===== src/rtl/mem_stage_if.sv =====
// Data bus interface for the MEM stage.
// Request/grant/rvalid handshake towards the data memory.
interface mem_stage_if #(
    parameter int ADDR_WIDTH = 32
);
    logic                  req;
    logic                  we;
    logic [ADDR_WIDTH-1:0] addr;
    logic [3:0]            be;
    logic [31:0]           wdata;
    logic                  gnt;
    logic                  rvalid;
    logic [31:0]           rdata;

    modport master (
        output req, we, addr, be, wdata,
        input  gnt, rvalid, rdata
    );

    modport slave (
        input  req, we, addr, be, wdata,
        output gnt, rvalid, rdata
    );
endinterface


===== src/rtl/mem_stage.sv =====
// MEM stage: runs loads/stores on the data bus and registers the MEM/WB result.
// Optional misaligned-access trap enabled with macro MEM_MISALIGN_CHK_EN.
module mem_stage #(
    parameter int ADDR_WIDTH = 32
) (
    input  logic        clk,
    input  logic        rst_n,
    input  logic [31:0] inst_i,
    input  logic [31:0] inst_addr_i,
    input  logic        rd_we_i,
    input  logic [4:0]  rd_waddr_i,
    input  logic [31:0] rd_data_i,
    input  logic        mem_we_i,
    input  logic [31:0] mem_waddr_i,
    input  logic [3:0]  mem_w_sel_i,
    input  logic [31:0] mem_data_i,
    mem_stage_if.master dbus,
    output logic        rd_we_o,
    output logic [4:0]  rd_waddr_o,
    output logic [31:0] rd_data_o,
    output logic [31:0] inst_addr_o,
    output logic        hold_flag_o
`ifdef MEM_MISALIGN_CHK_EN
    ,
    output logic        misalign_o
`endif
);
    typedef enum logic [1:0] {IDLE, REQ, WAIT_R, DONE} state_e;

    state_e                state_q, state_d;
    logic [ADDR_WIDTH-1:0] addr_q, addr_d;
    logic [1:0]            off_q, off_d;
    logic [2:0]            f3_q, f3_d;
    logic [4:0]            lrd_q, lrd_d;
    logic                  lwe_q, lwe_d;
    logic [31:0]           lpc_q, lpc_d;
    logic                  store_q, store_d;
    logic [3:0]            be_q, be_d;
    logic [31:0]           wdata_q, wdata_d;
    logic [31:0]           ext_q, ext_d;
    logic                  rd_we_q, rd_we_d;
    logic [4:0]            rd_waddr_q, rd_waddr_d;
    logic [31:0]           rd_data_q, rd_data_d;
    logic [31:0]           inst_addr_q, inst_addr_d;

    logic       load, store, access;
    logic [2:0] funct3;
    logic [1:0] off;
    logic [3:0] load_be;
    logic       unused_inst;

    assign funct3      = inst_i[14:12];
    assign off         = mem_waddr_i[1:0];
    assign load        = (inst_i[6:0] == 7'b0000011);
    assign store       = mem_we_i;
    assign access      = load | store;
    assign unused_inst = ^{inst_i[31:15], inst_i[11:7]};

`ifdef MEM_MISALIGN_CHK_EN
    logic mis;
    logic misalign_q, misalign_d;
    assign mis = (((funct3 == 3'b001) || (funct3 == 3'b101)) && off[0])
               || ((funct3 == 3'b010) && (off != 2'b00));
    assign misalign_o = misalign_q;
`endif

    // Extract and extend the addressed byte/halfword from a bus word.
    function automatic logic [31:0] extract(logic [2:0] f3, logic [1:0] o,
                                            logic [31:0] w);
        logic [7:0]  b;
        logic [15:0] h;
        b = w[{o, 3'b000} +: 8];
        h = o[1] ? w[31:16] : w[15:0];
        case (f3)
            3'b000:  return {{24{b[7]}}, b};
            3'b100:  return {24'h0, b};
            3'b001:  return {{16{h[15]}}, h};
            3'b101:  return {16'h0, h};
            default: return w;
        endcase
    endfunction

    // Byte enables for a load, from its width and address offset.
    always_comb begin
        case (funct3[1:0])
            2'b00:   load_be = 4'b0001 << off;
            2'b01:   load_be = 4'b0011 << {off[1], 1'b0};
            default: load_be = 4'b1111;
        endcase
    end

    assign dbus.req    = (state_q == REQ);
    assign dbus.we     = store_q;
    assign dbus.addr   = addr_q;
    assign dbus.be     = be_q;
    assign dbus.wdata  = wdata_q;

    assign rd_we_o     = rd_we_q;
    assign rd_waddr_o  = rd_waddr_q;
    assign rd_data_o   = rd_data_q;
    assign inst_addr_o = inst_addr_q;

    // Next-state, transaction latching and MEM/WB result selection.
    always_comb begin
        state_d     = state_q;
        addr_d      = addr_q;
        off_d       = off_q;
        f3_d        = f3_q;
        lrd_d       = lrd_q;
        lwe_d       = lwe_q;
        lpc_d       = lpc_q;
        store_d     = store_q;
        be_d        = be_q;
        wdata_d     = wdata_q;
        ext_d       = ext_q;
        rd_we_d     = 1'b0;
        rd_waddr_d  = rd_waddr_q;
        rd_data_d   = rd_data_q;
        inst_addr_d = inst_addr_q;
        hold_flag_o = 1'b0;
`ifdef MEM_MISALIGN_CHK_EN
        misalign_d  = 1'b0;
`endif
        case (state_q)
            IDLE: begin
                if (!access) begin
                    rd_we_d     = rd_we_i;
                    rd_waddr_d  = rd_waddr_i;
                    rd_data_d   = rd_data_i;
                    inst_addr_d = inst_addr_i;
                end
`ifdef MEM_MISALIGN_CHK_EN
                else if (mis) begin
                    misalign_d = 1'b1;
                end
`endif
                else begin
                    hold_flag_o = 1'b1;
                    state_d     = REQ;
                    addr_d      = {mem_waddr_i[ADDR_WIDTH-1:2], 2'b00};
                    off_d       = off;
                    f3_d        = funct3;
                    lrd_d       = rd_waddr_i;
                    lwe_d       = rd_we_i;
                    lpc_d       = inst_addr_i;
                    store_d     = store;
                    be_d        = store ? mem_w_sel_i : load_be;
                    wdata_d     = mem_data_i;
                end
            end
            REQ: begin
                hold_flag_o = 1'b1;
                if (dbus.gnt) state_d = store_q ? DONE : WAIT_R;
            end
            WAIT_R: begin
                hold_flag_o = 1'b1;
                if (dbus.rvalid) begin
                    ext_d   = extract(f3_q, off_q, dbus.rdata);
                    state_d = DONE;
                end
            end
            DONE: begin
                state_d     = IDLE;
                rd_we_d     = store_q ? 1'b0 : lwe_q;
                rd_waddr_d  = lrd_q;
                rd_data_d   = ext_q;
                inst_addr_d = lpc_q;
            end
            default: state_d = IDLE;
        endcase
    end

    // State and output registers with synchronous active-low reset.
    always_ff @(posedge clk) begin
        if (!rst_n) begin
            state_q     <= IDLE;
            addr_q      <= '0;
            off_q       <= '0;
            f3_q        <= '0;
            lrd_q       <= '0;
            lwe_q       <= 1'b0;
            lpc_q       <= '0;
            store_q     <= 1'b0;
            be_q        <= '0;
            wdata_q     <= '0;
            ext_q       <= '0;
            rd_we_q     <= 1'b0;
            rd_waddr_q  <= '0;
            rd_data_q   <= '0;
            inst_addr_q <= '0;
        end else begin
            state_q     <= state_d;
            addr_q      <= addr_d;
            off_q       <= off_d;
            f3_q        <= f3_d;
            lrd_q       <= lrd_d;
            lwe_q       <= lwe_d;
            lpc_q       <= lpc_d;
            store_q     <= store_d;
            be_q        <= be_d;
            wdata_q     <= wdata_d;
            ext_q       <= ext_d;
            rd_we_q     <= rd_we_d;
            rd_waddr_q  <= rd_waddr_d;
            rd_data_q   <= rd_data_d;
            inst_addr_q <= inst_addr_d;
        end
    end

`ifdef MEM_MISALIGN_CHK_EN
    // One-cycle misalignment pulse.
    always_ff @(posedge clk) begin
        if (!rst_n) misalign_q <= 1'b0;
        else        misalign_q <= misalign_d;
    end
`endif
endmodule


===== src/flat_wrapper.sv =====
// flat-port wrapper written by rule: the top's interface ports become plain ports
module mem_stage_flat 
#(
    parameter int ADDR_WIDTH = 32
)
  (clk, rst_n, inst_i, inst_addr_i, rd_we_i, rd_waddr_i, rd_data_i, mem_we_i, mem_waddr_i, mem_w_sel_i, mem_data_i, rd_we_o, rd_waddr_o, rd_data_o, inst_addr_o, hold_flag_o, dbus_req, dbus_we, dbus_addr, dbus_be, dbus_wdata, dbus_gnt, dbus_rvalid, dbus_rdata);
  mem_stage_if #(.ADDR_WIDTH(ADDR_WIDTH)) dbus_i ();
  input  logic clk;
  input  logic rst_n;
  input  logic [31:0] inst_i;
  input  logic [31:0] inst_addr_i;
  input  logic rd_we_i;
  input  logic [4:0] rd_waddr_i;
  input  logic [31:0] rd_data_i;
  input  logic mem_we_i;
  input  logic [31:0] mem_waddr_i;
  input  logic [3:0] mem_w_sel_i;
  input  logic [31:0] mem_data_i;
  output logic rd_we_o;
  output logic [4:0] rd_waddr_o;
  output logic [31:0] rd_data_o;
  output logic [31:0] inst_addr_o;
  output logic hold_flag_o;
  output wire logic [$bits(dbus_i.req)-1:0] dbus_req;
  output wire logic [$bits(dbus_i.we)-1:0] dbus_we;
  output wire logic [$bits(dbus_i.addr)-1:0] dbus_addr;
  output wire logic [$bits(dbus_i.be)-1:0] dbus_be;
  output wire logic [$bits(dbus_i.wdata)-1:0] dbus_wdata;
  input wire logic [$bits(dbus_i.gnt)-1:0] dbus_gnt;
  input wire logic [$bits(dbus_i.rvalid)-1:0] dbus_rvalid;
  input wire logic [$bits(dbus_i.rdata)-1:0] dbus_rdata;
  assign dbus_req = dbus_i.req;
  assign dbus_we = dbus_i.we;
  assign dbus_addr = dbus_i.addr;
  assign dbus_be = dbus_i.be;
  assign dbus_wdata = dbus_i.wdata;
  assign dbus_i.gnt = dbus_gnt;
  assign dbus_i.rvalid = dbus_rvalid;
  assign dbus_i.rdata = dbus_rdata;
  mem_stage #(.ADDR_WIDTH(ADDR_WIDTH)) u_core (.clk(clk), .rst_n(rst_n), .inst_i(inst_i), .inst_addr_i(inst_addr_i), .rd_we_i(rd_we_i), .rd_waddr_i(rd_waddr_i), .rd_data_i(rd_data_i), .mem_we_i(mem_we_i), .mem_waddr_i(mem_waddr_i), .mem_w_sel_i(mem_w_sel_i), .mem_data_i(mem_data_i), .dbus(dbus_i), .rd_we_o(rd_we_o), .rd_waddr_o(rd_waddr_o), .rd_data_o(rd_data_o), .inst_addr_o(inst_addr_o), .hold_flag_o(hold_flag_o));
endmodule

===== config.mk =====
export PLATFORM = asap7
export DESIGN_NAME = mem_stage_flat
export DESIGN_NICKNAME = d
export VERILOG_FILES = /design/src/rtl/mem_stage_if.sv /design/src/rtl/mem_stage.sv /design/src/flat_wrapper.sv
export SDC_FILE = /design/constraint.sdc
export NUM_CORES = 1
export LEC_CHECK = 0
export BUFFER_PORTS_ARGS = -buffer_cell BUFx2_ASAP7_75t_R
export CORE_ASPECT_RATIO = 0.75
export CORE_MARGIN = 0.75
export CORE_UTILIZATION = 34
export CORNER = BC
export CTS_CLUSTER_DIAMETER = 5
export DETAILED_ROUTE_END_ITERATION = 7
export GPL_TIMING_DRIVEN = 0
export PLACE_DENSITY = 0.69
export SYNTH_ARGS = -nofsm -noshare
export SYNTH_HDL_FRONTEND = slang
export SYNTH_SLANG_ARGS = --single-unit

===== constraint.sdc =====
# times in ps, capacitances in fF
create_clock -name clk -period 300 [get_ports clk]
set_input_delay 60 -clock clk [delete_from_list [all_inputs] [get_ports clk]]
set_output_delay 60 -clock clk [all_outputs]
set_load 2 [all_outputs]

## Yosys cells after proc, flatten, opt, wreduce, memory -nomap -nowiden

Index checks and enable logic that the tools add are counted.

- Bits in writable memories: 0
- Input bits: 207
- Bits in registers: 214
- Memories: 0
- Latch bits: 0
- Output and inout port bits: 141
- Bits in read-only memories: 0

- Shift operators: 3
- Divide/modulo/power cells: 0
- Mux-type cells: 20
- Multiply operators: 0
- Bitwise logic cells: 1
- Add/sub/neg operators: 0
- $lt $le $gt $ge: 0
- Reduce and logical (&&, ||, !) cells: 9
- Equal/unequal tests: 12

Operator list:

| cell | number |
|---|---|
| $pmux 32 s2 | 2 |
| $pmux 32 s4 | 1 |
| $mux 32 | 2 |
| $shiftx 32x6->8 | 1 |
| $mux 16 | 1 |
| $pmux 5 s2 | 1 |
| $pmux 2 s4 | 1 |
| $pmux 4 s2 | 1 |
| $eq 7x2->1 const B | 1 |
| $eq 3x3->1 const B | 2 |
| $mux 2 | 3 |
| $reduce_and 2->1 | 3 |
| $mux 5 | 1 |
| $eq 2x1->1 const B | 2 |
| $eq 2x2->1 const B | 2 |
| $logic_not 2->1 | 2 |
| $mux 1 | 4 |
| $mux 4 | 1 |
| $ne 2x1->1 const B | 2 |
| $ne 2x2->1 const B | 2 |
| $pmux 1 s2 | 2 |
| $shl 1x2->4 const A | 1 |
| $shl 2x2->4 const A | 1 |
| $eq 3x1->1 const B | 1 |
| 5 further kinds | 5 |

## Logic depth before layout (Yosys ltp)

Gate-level depths: netlist of run 1.

- Depth in word-level cells: 4
- Depth in mapped cells: 8
- Gate-level depth less buffers: 5

## Worst setup path before layout of run 1

No wires, ideal clock.

- Kind: input to output
- From: in inst_i[2]
- To: out hold_flag_o
- Cell stages on the path: 6
- Path buffers: 2
- Arrival: 175.9 ps
- Slack: 64.1 ps
- Cells stage by stage: NOR2x1 > AND5x1 > BUFx6f > OAI21x1 > BUFx3 > INVx1

- Cells in the longest elaborated chain, start to end: 4

RTL lines:

| item | RTL line | source |
|---|---|---|
| from (decl) | flat_wrapper.sv:10 | `input logic [31:0] inst_i;` |
| $eq 7x2->1 | mem_stage.sv:54 | `assign load = (inst_i[6:0] == 7'b0000011);` |
| $or 1x1->1 | mem_stage.sv:56 | `assign access = load \| store;` |
| $mux 1 | mem_stage.sv:126 | `if (!access) begin` |
| $pmux 1 s2 | mem_stage.sv:124 | `case (state_q)` |
| to (decl) | flat_wrapper.sv:23 | `output logic hold_flag_o;` |

No other way between the ends.

## Final worst setup path of run 1

- From: reg u_core.state_q[1]
- To: out hold_flag_o

- Cells in the longest elaborated chain, start to end: 3
- Elaborated cells between the ends (all ways): 5
- Classes of those cells: eq/ne: 2; mux: 1; reduce/logical: 2

RTL lines:

| item | RTL line | source |
|---|---|---|
| from (decl) | mem_stage.sv:30 | `state_e state_q, state_d;` |
| from (signal assigned) | mem_stage.sv:192 | `state_q <= state_d;` |
| $eq 2x1->1 or $eq 2x2->1 (tied branches) | -- |  |
| $reduce_or 2->1 (no source line) | -- |  |
| $pmux 1 s2 * | mem_stage.sv:124 |  |

Every way passes the cells marked *; elsewhere a longest branch is shown, timed or not.

==> summary.md, run 1 <==
| Metric | Value |
|---|---|
| Routed Antenna Nets | `0` |
| Inserted Diodes | `0` |
| Largest net degree at the start of global routing | `15` |
| Initial drt markers | `approximately 220` |
| Async set-reset flop share out of synthesis | `0%` |
| Most common cell after layout, fill and taps aside | `BUFx2` |
| Flops & latches, synth | `about 210` |
| Share of cells above drive strength 1 | `a little over half` |
| Clock buffer depth | `3` |
| Final GP Congestion | `around 0.57` |
| Core Box Area | `between 400 and 500 µm²` |
| Port Buffers | `322` |
| Worst Reg-to-Reg Cells | `7` |
| Placement Setup Slack | `approximately 19 ps` |
| Dpl cells | `between 1500 and 2000` |
| Clk sinks | `about 210` |
| Worst skew pair latency | `68 ps` |
| Slew HR | `82.7%` |
| Placed Area | `between 150 and 200 µm²` |
| Max Cap Viol | `0` |
| Min-delay src | `dbus_rdata[19]` |
| WL final | `roughly 4000 µm` |
| Period utilisation layout | `between 90% and 100%` |
| Switch share | `27.6%` |
| Drt first pass iters | `4` |
| Final instance area | `around 180 µm²` |
| Final Hold Slack | `10.2 ps` |
| Dpl hpwl | `around 3000 µm` |
| Post-route setup slack | `approximately 11 ps` |
| CTS tree | `built` |
| Clock transition at path regs | `10 ps` |
| GR Overflow Total | `0` |
| Final setup vio count | `0` |
| Cell variety after synth | `26` |
| Reg-to-reg startpoint | `u_core.state_q[1]` |
| Vias in the first global route | `10807` |
| Outcome | `complete, no violations` |
| Hold Path Class | `input port to register` |
| FP Rows | `64` |
| Worst path arrival time | `approximately 230 ps` |
| Yosys warnings | `1` |
| Minimum clock period | `289 ps` |
| Slew of the pin with the lowest slew margin | `roughly 55 ps` |
| Internal power | `2.75 mW` |
| Final Hold Viols | `0` |
| Max IR drop VDD | `0.00474 V` |
| Hold_buf cts | `0` |
| Total CTS buffers | `34` |
| Hold Path Depth | `3` |
| Reg2reg end | `u_core.rd_data_o[29]` |
| Synthesized area per cell | `~0.13 µm²` |
| Fin nets | `about 1600` |
| Clock power frac | `between 40% and 50%` |
| CP startpoint kind | `register` |
| Die outline area | `between 400 and 500 µm²` |
| Power Total | `around 3.8 mW` |
| Util after Layout | `45.3%` |
| WL per Instance | `between 2 and 2.5 µm` |
| Synthesized area | `about 140 µm²` |
| First-pass GRT wire length | `roughly 5800 µm` |
| GR Util All Layers | `9.83%` |
| Gate Count Post-Synth | `roughly 1100` |
| Via density | `7.15` |
| Starting Density | `approximately a third` |
| RSZ-0062 raised after global routing | `no` |
| Die width | `~25 µm` |
| Setup TNS | `0 ps` |
| Final Skew | `between 6 and 7 ps` |
| Die span in y | `roughly 19 µm` |
| Worst setup path category | `register to primary output` |
| Fmax | `~3.5 GHz` |
| Drt drc | `0` |
| CP Max Fanout | `10` |
| Seq/Total Area, Yosys | `approximately 45%` |
| Reg2reg setup slack | `82 ps` |
| Pleak | `118 nW` |
| Combinational power share | `18.2%` |
| Synth Flop Type | `DFFHQNx1` |
| Seq pwr share | `between 30% and 40%` |
| Required @ worst endpoint | `about 240 ps` |
| Most frequent cells in the layout | `BUFx2, DFFHQNx1, INVx1, OA211x2, OA21x2` |
| Root buf cell | `BUFx8` |
| Area grow syn2layout | `31.0%` |
| Total number of vias | `around 11000` |
| Final std cells w/o fill | `1595` |
| Number of H-tree levels | `2` |
| Endpoint class of the critical path | `primary output` |
| Hold endpoint | `u_core.ext_q[19]` |
| Pwr/cell area | `between 20000 and 25000 nW/µm²` |
| IO Pins | `348` |
| Switching pwr | `1.05 mW` |
| Max-slew violation count | `0` |
worst max-delay path by stage:
stage / startpoint / endpoint / slack (ps) / cells past startpoint
2_1_floorplan: inst_i[2] / hold_flag_o / 64 / 6
3_3_place_gp: inst_i[2] / hold_flag_o / 19 / 8
3_5_place_dp: inst_i[2] / hold_flag_o / 19 / 8
4_1_cts: u_core.state_q[1] / hold_flag_o / 0.3 / 6
5_1_grt: u_core.state_q[1] / hold_flag_o / 2 / 6
6_report: u_core.state_q[1] / hold_flag_o / 11 / 6
repair_timing:
action	4_1_cts	5_1_grt
gates resized for setup	1	0
gates cloned	0	0
setup buffers	1	2
pin swaps	1	1
endpoints found under the setup margin	1	1
final cells by class:
type,instances,area [µm²]
Timing Repair Buffer,325,23.7
Inverter,184,8.05
Tie cell,2,0.0875
Sequential cell,214,62.4
Tap cell,128,3.73
Clock inverter,20,3.99
Clock buffer,41,11.8
Multi-Input combinational cell,591,62.0
Buffer,90,7.30
Fill cell,2009,221
critical path, stage by stage, from the launching register on:
cell	delay, ps
DFFHQNx2	52
AND2x2	28
NAND2x2	16
OAI21x1	12
BUFx3	25
INVx1	9
BUFx2	15
layer usage:
layer,track usage (%),vias to the layer above,wire length [µm]
M7,0,-,0
M3,17.2,838,1650
M2,22.8,5923,1510
M1,-,4382,-
M6,0,0,3
M4,4.63,267,521
M5,3.87,2,253
state kept, by name, indices dropped and copies added (netlist names), 5 cells and up:
register / flops
u_core.dbus.wdata: 32
u_core.ext_q: 32
u_core.inst_addr_o: 32
u_core.lpc_q: 32
u_core.rd_data_o: 32
u_core.dbus.addr: 30
u_core.lrd_q: 5
u_core.rd_waddr_o: 5
Yosys cell counts, types with 2 or more instances:
cell | number | area (µm²)
OR3x1 | 43 | 3.76
NOR2x1 | 41 | 3.59
AO21x1 | 16 | 1.40
DFFHQNx1 | 214 | 62.4
AO22x1 | 8 | 1.05
AND3x1 | 10 | 0.875
AOI21x1 | 33 | 3.85
AO221x1 | 8 | 1.17
INVx1 | 184 | 8.05
AOI221x1 | 16 | 3.27
OR2x2 | 67 | 5.86
BUFx2 | 69 | 5.03
AND2x2 | 22 | 1.92
OA21x2 | 77 | 7.86
OAI21x1 | 2 | 0.233
NAND2x1 | 62 | 5.42
BUFx6f | 7 | 1.02
OA211x2 | 148 | 17.3
AO32x1 | 34 | 3.97
BUFx3 | 13 | 1.14
power groups by stage:
| stage | Sequential [mW] | Combinational, mW | Clock (mW) |
|---|---|---|---|
| 6_report | 1.28 | 0.691 | 1.83 |
| 5_1_grt | 1.29 | 0.726 | 1.89 |
| 4_1_cts | 1.28 | 0.693 | 1.85 |
| 3_5_place_dp | 1.31 | 0.689 | 0 |
| 3_3_place_gp | 1.31 | 0.686 | 0 |
| 2_1_floorplan | 1.30 | 0.486 | 0 |
cell families (layout without fill, tap and decap cells):
logic type,Yosys count,after routing,synth area share (%)
flip-flops,214,214,44.6
AND/OR/NAND/NOR,249,249,15.7
AO/OA/AOI/OAI,342,342,28.7
buffers and inverters,274,660,11.0
other,1,2,0.0313
(Power assumes the default switching activity.)
==> run 2: changes to the inputs <==
--- a/config.mk
+++ b/config.mk
@@ -13,6 +13,7 @@
 export CTS_CLUSTER_DIAMETER = 5
 export DETAILED_ROUTE_END_ITERATION = 7
 export GPL_TIMING_DRIVEN = 0
+export MAX_ROUTING_LAYER = M5
 export PLACE_DENSITY = 0.69
 export SYNTH_ARGS = -nofsm -noshare
 export SYNTH_HDL_FRONTEND = slang
==> summary.md, run 2 (synthesis results as in run 1) <==
| Metric | Value |
|---|---|
| Outcome | `complete, no violations` |
| GR Overflow Total | `0` |
| Internal power | `2.75 mW` |
| Most common cell after layout, fill and taps aside | `BUFx2` |
| FP Rows | `64` |
| Number of H-tree levels | `2` |
| Drt first pass iters | `4` |
| Final setup vio count | `0` |
| Clock transition at path regs | `~10 ps` |
| Minimum clock period | `a little under 300 ps` |
| GR M3 Demand/Resource | `between 15 and 20%` |
| Combinational power share | `18.2%` |
| Endpoint class of the critical path | `primary output` |
| Worst path arrival time | `about 230 ps` |
| Total number of vias | `11366` |
| Period utilisation layout | `96.2%` |
| Final Skew | `around 5.7 ps` |
| Switch share | `27.6%` |
| Util after Layout | `45.3%` |
| Root buf cell | `BUFx8` |
| Initial drt markers | `219` |
| Total CTS buffers | `34` |
| Worst path max stage delay | `between 50 and 60 ps` |
| Worst skew pair latency | `~67 ps` |
| Drt drc | `0` |
| CTS tree | `built` |
| CP Max Fanout | `10` |
| IO Pins | `between 300 and 400` |
| Fmax | `approximately 3.5 GHz` |
| Largest net degree at the start of global routing | `15` |
| Max-slew violation count | `0` |
| WL final | `a little under 4000 µm` |
| Max IR drop VDD | `between 0.004 and 0.005 V` |
| Final Hold Slack | `around 10 ps` |
| Seq pwr share | `roughly a third` |
| Die width | `24.9 µm` |
| WL per Instance | `2.47 µm` |
| Hold_buf cts | `0` |
| Starting Density | `around a third` |
| Min-delay src | `dbus_rdata[19]` |
| Switching pwr | `between 1 and 1.5 mW` |
| Final std cells w/o fill | `1595` |
| Pleak | `between 100 and 150 nW` |
| Via density | `between 7 and 8` |
| Pwr/cell area | `20800 nW/µm²` |
| Die outline area | `approximately 470 µm²` |
| Most frequent cells in the layout | `BUFx2, DFFHQNx1, INVx1, OA211x2, OA21x2` |
| RSZ-0062 raised after global routing | `no` |
| CP startpoint kind | `register` |
| Clk sinks | `214` |
| Required @ worst endpoint | `240 ps` |
| Setup TNS | `0 ps` |
| Inserted Diodes | `0` |
| Placement Setup Slack | `19.0 ps` |
| First-pass GRT wire length | `5820 µm` |
| Critical-path cell list | `AND2x2, NAND2x2, OAI21x1, BUFx3, INVx1, BUFx2` |
| Clock power frac | `between 40% and 50%` |
| Dpl cells | `1531` |
| Area grow syn2layout | `31.0%` |
| Final GP Congestion | `approximately 0.62` |
| Fin nets | `about 1600` |
| Global routing M2 resource utilization | `between 20% and 30%` |
| Core Box Area | `~400 µm²` |
| Max Cap Viol | `0` |
| Share of cells above drive strength 1 | `~54%` |
| Clock buffer depth | `3` |
| Slowest CP cell | `DFFHQNx2` |
| Routed Antenna Nets | `0` |
| Slew HR | `~83%` |
| GRT Max-Usage Layer | `M2` |
| Slew of the pin with the lowest slew margin | `roughly 53 ps` |
| Reg-to-reg startpoint | `u_core.state_q[1]` |
| GR Util All Layers | `between 10% and 20%` |
| Final Hold Viols | `0` |
| Worst Setup SP | `u_core.state_q[1]` |
| Vias in the first global route | `~11000` |
| Die span in y | `between 15 and 20 µm` |
| Dpl hpwl | `a little under 3000 µm` |
| Hold Path Class | `input port to register` |
| Worst setup path category | `register to primary output` |
| M4 usage | `just over 4%` |
| Post-route setup slack | `between 10 and 15 ps` |
| Port Buffers | `around 320` |
==> run 2: cell counts in the layout (fill, tap and decap cells not counted) <==
No cell type changed its count.
==> run 2: power groups by stage <==
stage	logic (mW)	clock network [mW]	registers, mW
after floorplan	0.486	0	1.30
after global placement	0.686	0	1.31
after detailed placement	0.689	0	1.31
after CTS	0.693	1.85	1.28
after global routing	0.726	1.89	1.29
final	0.692	1.83	1.28
==> run 2: timing repair <==
action	in CTS	in global routing
endpoints found under the hold margin	0	0
cloned	0	0
setup buffers	1	2
gates resized for setup	1	0
endpoints found under the setup margin	1	1
pin swaps	1	1
==> run 2: final cells by class <==
cell class	instances	area, µm²
clock buffer	41	11.8
multi-input combinational	591	62.0
fill	2009	221
buffer	90	7.30
timing repair buffer	325	23.7
sequential	214	62.4
inverter	184	8.05
tap	128	3.73
tie	2	0.0875
clock inverter	20	3.99
==> run 2: final timing paths <==
path | slack, ps | cells past startpoint | to
worst min-delay path | 10 | 3 | u_core.ext_q[19]
worst max-delay path | 11 | 6 | hold_flag_o
worst max register to register | 83 | 7 | u_core.rd_data_o[29]
worst min register to register | 43 | 1 | u_core.ext_q[30]
==> run 2: routing by layer <==
| metal | vias to the layer above | wire length (µm) |
|---|---|---|
| M7 | - | 0 |
| M3 | 792 | 1630 |
| M5 | 0 | 261 |
| M1 | 4382 | - |
| M6 | 0 | 0 |
| M2 | 5933 | 1550 |
| M4 | 259 | 491 |
==> run 2: metrics by stage <==
step	power [mW]	cell area [µm²]
global placement	1.99	167
floorplan	1.79	140
finish	3.81	183
CTS	3.82	183
global route	3.90	183
detailed placement	2.00	167
==> run 2: critical path: cells and delay by family, from the launching register on <==
family	cells	cell delay (ps)
simple gates	2	43
buf+inv	3	49
compound gates	1	12
flops	1	52
